[config.mk]
export PLATFORM = ihp-sg13g2
export DESIGN_NAME = ledstrip_fifo_driver
export DESIGN_NICKNAME = d
export VERILOG_FILES = /design/src/rtl/ledstrip_fifo_driver.sv
export SDC_FILE = /design/constraint.sdc
export NUM_CORES = 1
export LEC_CHECK = 0
export ABC_AREA = 1
export BUFFER_PORTS_ARGS = -buffer_cell sg13g2_buf_2
export CAP_MARGIN = 30
export CELL_PAD_IN_SITES_DETAIL_PLACEMENT = 0
export CELL_PAD_IN_SITES_GLOBAL_PLACEMENT = 1
export CORE_ASPECT_RATIO = 1.1
export CORE_UTILIZATION = 54
export CTS_BUF_LIST = sg13g2_buf_4
export DETAILED_ROUTE_END_ITERATION = 7
export PLACE_DENSITY = 0.95
export RECOVER_POWER = 25
export SYNTH_ARGS = -nofsm -noshare
export SYNTH_HDL_FRONTEND = slang
export SYNTH_SLANG_ARGS = --single-unit
export TNS_END_PERCENT = 100
[constraint.sdc]
create_clock -name clk -period 3 [get_ports clk]
set_input_delay 0.6 -clock clk [delete_from_list [all_inputs] [get_ports clk]]
set_output_delay 0.6 -clock clk [all_outputs]
set_load 0.005 [all_outputs]
[src/rtl/ledstrip_fifo_driver.sv]
// ledstrip_fifo_driver: register-mapped pixel FIFO feeding a WS2812-style
// one-wire serializer with NUM_CH selectable strip outputs on uo_out[NUM_CH:1].
// Optional feature macro: LEDSTRIP_BRIGHTNESS_EN (brightness scaling at pop time).
module ledstrip_fifo_driver #(
    parameter int unsigned CLOCK_MHZ  = 64,
    parameter int unsigned NUM_CH     = 2,
    parameter int unsigned FIFO_DEPTH = 4
) (
    input  logic       clk,
    input  logic       rst_n,
    input  logic [7:0] ui_in,
    output logic [7:0] uo_out,
    input  logic [3:0] address,
    input  logic       data_write,
    input  logic [7:0] data_in,
    output logic [7:0] data_out
);

    // Bit timing in clock cycles
    localparam int unsigned T0H   = CLOCK_MHZ * 400 / 1000;
    localparam int unsigned T1H   = CLOCK_MHZ * 800 / 1000;
    localparam int unsigned TBIT  = CLOCK_MHZ * 1250 / 1000;
    localparam int unsigned TRST  = CLOCK_MHZ * 60;

    localparam int unsigned CNT_W = $clog2(TRST + 1);
    localparam int unsigned PTR_W = (FIFO_DEPTH > 1) ? $clog2(FIFO_DEPTH) : 1;
    localparam int unsigned LVL_W = $clog2(FIFO_DEPTH + 1);
    localparam int unsigned REP_W = 7;
    localparam int unsigned IDX_W = 5;

    localparam logic [3:0] A_STATUS = 4'h0;
    localparam logic [3:0] A_R      = 4'h1;
    localparam logic [3:0] A_G      = 4'h2;
    localparam logic [3:0] A_B      = 4'h3;
    localparam logic [3:0] A_PUSH   = 4'h4;
    localparam logic [3:0] A_CHSEL  = 4'h5;
    localparam logic [3:0] A_BRIGHT = 4'h6;

    typedef struct packed {
        logic [7:0] g;
        logic [7:0] r;
        logic [7:0] b;
        logic [2:0] ch;
        logic [5:0] count;
        logic       latch;
    } entry_t;

    typedef enum logic [2:0] {
        S_IDLE,
        S_LOAD,
        S_BIT_HIGH,
        S_BIT_LOW,
        S_LATCH
    } state_t;

    // Staging registers
    logic [7:0] r_q, g_q, b_q;
    logic [2:0] chsel_q;
    logic [7:0] bright_rd;
    logic       overflow_q;

    // FIFO storage and pointers
    entry_t             mem [FIFO_DEPTH];
    logic [PTR_W-1:0]   wr_ptr_q, rd_ptr_q;
    logic [LVL_W-1:0]   level_q;

    // Serializer state
    state_t             state_q, state_d;
    logic [CNT_W-1:0]   cnt_q, cnt_d;
    logic [IDX_W-1:0]   bit_idx_q, bit_idx_d;
    logic [REP_W-1:0]   rep_q, rep_d;
    logic [23:0]        pix_q, pix_d;
    logic [2:0]         ch_q, ch_d;
    logic               latch_q, latch_d;
    logic [7:0]         uo_d;

    logic       wr_cmd, flush, clr_ovf, push_req, push_ok, pop;
    logic       full, empty, idle;
    entry_t     push_entry, head;
    logic [7:0] head_g, head_r, head_b;
    logic [2:0] head_ch;
    logic [CNT_W-1:0] hi_last, lo_last;
    logic       unused_ui;

    assign unused_ui = ^ui_in;

    assign wr_cmd   = data_write && (address == A_STATUS);
    assign flush    = wr_cmd && data_in[1];
    assign clr_ovf  = wr_cmd && data_in[0];
    assign push_req = data_write && (address == A_PUSH);

    assign full     = (level_q == LVL_W'(FIFO_DEPTH));
    assign empty    = (level_q == '0);
    assign push_ok  = push_req && !full && !flush;
    assign pop      = (state_q == S_LOAD) && !empty && !flush;
    assign idle     = empty && (state_q == S_IDLE);

    assign push_entry = '{g: g_q, r: r_q, b: b_q, ch: chsel_q,
                          count: data_in[5:0], latch: data_in[7]};
    assign head       = mem[rd_ptr_q];
    assign head_ch    = (head.ch < 3'(NUM_CH)) ? head.ch : 3'd0;

`ifdef LEDSTRIP_BRIGHTNESS_EN
    logic [7:0] bright_q;

    // Scale one colour component by (BRIGHT+1)/256
    function automatic logic [7:0] scale(input logic [7:0] c, input logic [7:0] br);
        logic [16:0] p;
        p = 17'(c) * (17'(br) + 17'd1);
        return p[15:8];
    endfunction

    // Brightness register
    always_ff @(posedge clk) begin
        if (!rst_n) begin
            bright_q <= 8'hFF;
        end else if (data_write && (address == A_BRIGHT)) begin
            bright_q <= data_in;
        end
    end

    assign bright_rd = bright_q;
    assign head_g    = scale(head.g, bright_q);
    assign head_r    = scale(head.r, bright_q);
    assign head_b    = scale(head.b, bright_q);
`else
    assign bright_rd = 8'h00;
    assign head_g    = head.g;
    assign head_r    = head.r;
    assign head_b    = head.b;
`endif

    // Colour / channel staging registers; only later pushes see new values
    always_ff @(posedge clk) begin
        if (!rst_n) begin
            r_q     <= 8'h00;
            g_q     <= 8'h20;
            b_q     <= 8'h00;
            chsel_q <= 3'd0;
        end else if (data_write) begin
            case (address)
                A_R:     r_q     <= data_in;
                A_G:     g_q     <= data_in;
                A_B:     b_q     <= data_in;
                A_CHSEL: chsel_q <= data_in[2:0];
                default: ;
            endcase
        end
    end

    // Sticky overflow flag: set on a push into a full FIFO
    always_ff @(posedge clk) begin
        if (!rst_n) begin
            overflow_q <= 1'b0;
        end else if (push_req && full && !flush) begin
            overflow_q <= 1'b1;
        end else if (clr_ovf) begin
            overflow_q <= 1'b0;
        end
    end

    // FIFO storage write
    always_ff @(posedge clk) begin
        if (push_ok) begin
            mem[wr_ptr_q] <= push_entry;
        end
    end

    // FIFO pointers and fill level; flush empties the queue
    always_ff @(posedge clk) begin
        if (!rst_n || flush) begin
            wr_ptr_q <= '0;
            rd_ptr_q <= '0;
            level_q  <= '0;
        end else begin
            if (push_ok) wr_ptr_q <= wr_ptr_q + PTR_W'(1);
            if (pop)     rd_ptr_q <= rd_ptr_q + PTR_W'(1);
            level_q <= level_q + LVL_W'(push_ok) - LVL_W'(pop);
        end
    end

    // High/low phase terminal counts for the bit currently being sent
    assign hi_last = pix_q[bit_idx_q] ? CNT_W'(T1H - 1) : CNT_W'(T0H - 1);
    assign lo_last = pix_q[bit_idx_q] ? CNT_W'(TBIT - T1H - 1) : CNT_W'(TBIT - T0H - 1);

    // Serializer next-state and output decode
    always_comb begin
        state_d   = state_q;
        cnt_d     = cnt_q;
        bit_idx_d = bit_idx_q;
        rep_d     = rep_q;
        pix_d     = pix_q;
        ch_d      = ch_q;
        latch_d   = latch_q;
        uo_d      = 8'h00;

        unique case (state_q)
            S_IDLE: begin
                if (!empty) state_d = S_LOAD;
            end
            S_LOAD: begin
                if (empty) begin
                    state_d = S_IDLE;
                end else begin
                    pix_d     = {head_g, head_r, head_b};
                    ch_d      = head_ch;
                    rep_d     = (head.count == 6'd0) ? 7'd64 : {1'b0, head.count};
                    latch_d   = head.latch;
                    bit_idx_d = 5'd23;
                    cnt_d     = '0;
                    state_d   = S_BIT_HIGH;
                end
            end
            S_BIT_HIGH: begin
                if (cnt_q == hi_last) begin
                    cnt_d   = '0;
                    state_d = S_BIT_LOW;
                end else begin
                    cnt_d = cnt_q + CNT_W'(1);
                end
            end
            S_BIT_LOW: begin
                if (cnt_q == lo_last) begin
                    cnt_d = '0;
                    if (bit_idx_q != 5'd0) begin
                        bit_idx_d = bit_idx_q - 5'd1;
                        state_d   = S_BIT_HIGH;
                    end else if (rep_q != 7'd1) begin
                        rep_d     = rep_q - 7'd1;
                        bit_idx_d = 5'd23;
                        state_d   = S_BIT_HIGH;
                    end else if (latch_q) begin
                        state_d = S_LATCH;
                    end else begin
                        state_d = S_LOAD;
                    end
                end else begin
                    cnt_d = cnt_q + CNT_W'(1);
                end
            end
            S_LATCH: begin
                if (cnt_q == CNT_W'(TRST - 1)) begin
                    cnt_d   = '0;
                    state_d = S_LOAD;
                end else begin
                    cnt_d = cnt_q + CNT_W'(1);
                end
            end
            default: begin
                state_d = S_IDLE;
            end
        endcase

        // Flush aborts the current entry and forces a reset gap
        if (flush) begin
            state_d = S_LATCH;
            cnt_d   = '0;
        end

        if (state_d == S_BIT_HIGH) begin
            uo_d = 8'b0000_0010 << ch_d;
        end
    end

    // Serializer state, datapath and output register
    always_ff @(posedge clk) begin
        if (!rst_n) begin
            state_q   <= S_IDLE;
            cnt_q     <= '0;
            bit_idx_q <= '0;
            rep_q     <= '0;
            pix_q     <= '0;
            ch_q      <= '0;
            latch_q   <= 1'b0;
            uo_out    <= 8'h00;
        end else begin
            state_q   <= state_d;
            cnt_q     <= cnt_d;
            bit_idx_q <= bit_idx_d;
            rep_q     <= rep_d;
            pix_q     <= pix_d;
            ch_q      <= ch_d;
            latch_q   <= latch_d;
            uo_out    <= uo_d;
        end
    end

    // Register read mux
    always_comb begin
        data_out = 8'h00;
        case (address)
            A_STATUS: data_out = {4'(level_q), 1'b0, overflow_q, full, idle};
            A_R:      data_out = r_q;
            A_G:      data_out = g_q;
            A_B:      data_out = b_q;
            A_CHSEL:  data_out = {5'b0, chsel_q};
            A_BRIGHT: data_out = bright_rd;
            default:  data_out = 8'h00;
        endcase
    end

endmodule

==> impl_results.md <==
- Final Cycle Share: 73.4%
- Cts repair resizes: 0
- Max-slew violations: 0
- Top post-synthesis cells by area: dfrbpq_1 56%, o21ai_1 8.3%, nand2_1 6.8%
- Initial antenna violation count: 0
- DR vias/cell: 5.62
- VDD IR max: 6.12 mV
- Setup TNS: 0 ns
- Hold depth: 2
- Placed cell area: 0.0226 sq mm
- Post-Syn Area: 0.0205 sq mm
- Final min period: 2.20 ns
- Post-Route WL: 38100 microns
- RSZ-0062 raised after global routing: false
- Worst skew pair latency: 0.39 ns
- Clock sinks: 235
- Wire length on Metal3: 16100 microns
- Crit path max fanout: 8
- Vias: 9243
- WL Metal4: 1230 microns
- Top sig layer: Metal5
- Crit. End Element: flop
- Drt drc: 0
- Share of layout cells above drive strength 1: 5.83%
- Die width: 221 microns
- Mapped Cells: 1287
- DRT antenna net count: 0
- Synthesis Warnings: 1
- MaxCap Viol Count: 0
- Worst min path class: reg2reg
- Leading area contributor after synthesis: dfrbpq_1
- Setup Fix Bufs, Post-CTS: 0
- DRT Pass-1 Iters: 5
- Unique masters post-synth: 34
- Post-Syn Area per Cell: 16.0 sq um
- Area grow syn2layout: 13.7%
- Final WS setup: 0.799 ns
- DP HPWL: 29400 microns
- Leakage power: 942 nW
- Vias in the first global route: 9289
- Largest net degree at the start of global routing: 9
- Antenna Cells: 0
- Tot GR Track Use: 9.59%
- CTS Hold Bufs: 0
- Starting Density: 55.3%
- Final hold vios: 0
- Dpl ws: 0.662 ns
- Critical path class: reg2reg
- Num CTS Buffers: 49
- Global-route wire length before repair: 60200 microns
- Achievable Freq: 454 MHz
- Post-synth top cells: 235 x dfrbpq_1, 192 x nand2_1, 187 x o21ai_1
- Root buf cell: buf_4
- Most numerous cell in the Yosys netlist: dfrbpq_1
- CP arrival: 2.46 ns
- #FFs+latches synth: 235
- DRT iter0 DRCs: 537
- Setup crit start kind: flop
- Die height: 240 microns
- Congestion Overflow GR: 0
- Design area: 0.0234 sq mm
- Outcome: finished, final reports clean
- Port Buffer Count: 29
- Core area: 0.0371 sq mm
- DR WL/cell: 23.1 microns
- Area share of the largest cell type after synthesis: 56.0%
- Seq/Total Area, Yosys: 56.0%
- Clock-pin slew on the worst setup and hold paths: 0.05 ns
- GP Congestion: 0.489
- Fillers: 1948
- Worst-Margin Slew: 0.548 ns
- Setup Viol. Count Final: 0
- Nets@finish: 1655
- DRT Metal2 WL: 20700 microns
- CTS tree: built
- # H-tree levels: 3
- Die footprint: 0.0529 sq mm
- Tap cells: 0
- Max-fanout violation count: 0
- FF-to-FF path depth: 14
- IO Pins: 39
- Relative slew margins: 78.1%
- Pwr dens: 251 mW/mm^2
- Number of placement rows: 53
- Max clock buf depth: 3
- Ys flop type: dfrbpq_1
- Final Skew: 0.0219 ns
- CP Data Required Time: 3.26 ns
worst max-delay path, stage by stage (launching register included):
cell	delay, ns
dfrbpq_1	0.24
inv_1	0.06
nand2_1	0.06
nor2_1	0.08
nor4_1	0.45
buf_1	0.28
inv_1	0.14
nand2_1	0.07
o21ai_1	0.05
nor2_1	0.08
nand2_2	0.11
inv_1	0.09
buf_1	0.17
o21ai_1	0.09
a21oi_1	0.08
final timing paths:
check,from,to,slack [ns]
setup / recovery,level_q[0],rep_q[6],0.80
hold / removal,mem[2][8],mem[2][8],0.29
setup reg to reg,level_q[0],rep_q[6],0.80
hold reg to reg,mem[2][8],mem[2][8],0.29
through the flow:
stage	total power, mW	utilization (%)	cells	hold slack [ns]
after detailed placement	4.53	60.8	1581	0.280
after floorplan	4.47	-	1521	0.268
after global placement	4.52	60.8	1581	0.276
after global routing	6.01	62.9	1646	0.310
final	5.86	62.9	1646	0.292
after CTS	5.85	63.0	1646	0.295
routing by layer:
| metal | track usage [%] | up-vias |
|---|---|---|
| Metal5 | 0 | - |
| Metal4 | 0 | 2 |
| Metal3 | 14.8 | 187 |
| Metal2 | 24.4 | 4130 |
| Metal1 | - | 4924 |
state kept, by name (all words and copies together), names as in the netlist, 5 cells and up, named ones only:
| register | count |
|---|---|
| rep_q | 7 |
| uo_out | 7 |
| bit_idx_q | 5 |
| b_q | 8 |
| mem | 136 |
| pix_q | 24 |
| r_q | 8 |
| cnt_q | 12 |
| g_q | 8 |
layout by cell type (no fill, tap or decap):
cell,netlist,layout
buf_2,6,19
nor2_2,3,3
a22oi_1,36,36
inv_4,3,4
xnor2_1,6,6
inv_2,1,3
nor3_1,22,22
mux2_1,25,25
and2_1,2,2
a21oi_1,149,149
a21o_1,5,5
inv_1,128,141
nand2_2,11,11
xor2_1,4,4
nand2b_1,31,31
nand2b_2,1,1
dfrbpq_1,235,235
nand3_1,40,40
nand4_1,7,7
and3_1,1,1
nor2b_1,10,10
nor2_1,97,97
tielo,1,1
o21ai_1,187,187
buf_1,65,117
buf_4,1,49
nand2_1,192,192
nor2b_2,3,3
a21oi_2,3,3
tiehi,1,235
nor4_1,6,7
final cells by class:
cell class,count,area [sq um],area share [%]
tie cells,236,1710,7.33
repair buffers,136,1020,4.37
clock buffers,49,711,3.05
flip-flops and latches,235,11500,49.3
inverters,132,737,3.15
clock inverters,16,96.2,0.412
multi-input cells,842,7570,32.4
where the power goes:
part / switching, mW / internal [mW]
clock: 0.759 / 0.620
combinational: 0.132 / 0.0496
sequential: 0.0187 / 4.28
cell families after synthesis:
group | Yosys count | synth area share [%]
xor gates and xnor gates | 10 | 0.707
AOI/OAI and AO/OA | 380 | 17.3
other | 2 | 0.0707
buffers and inverters | 208 | 7.00
muxes | 25 | 2.21
and+or+nand+nor | 427 | 16.7
DFF | 235 | 56.0
Power figures use the tool's default switching activity.
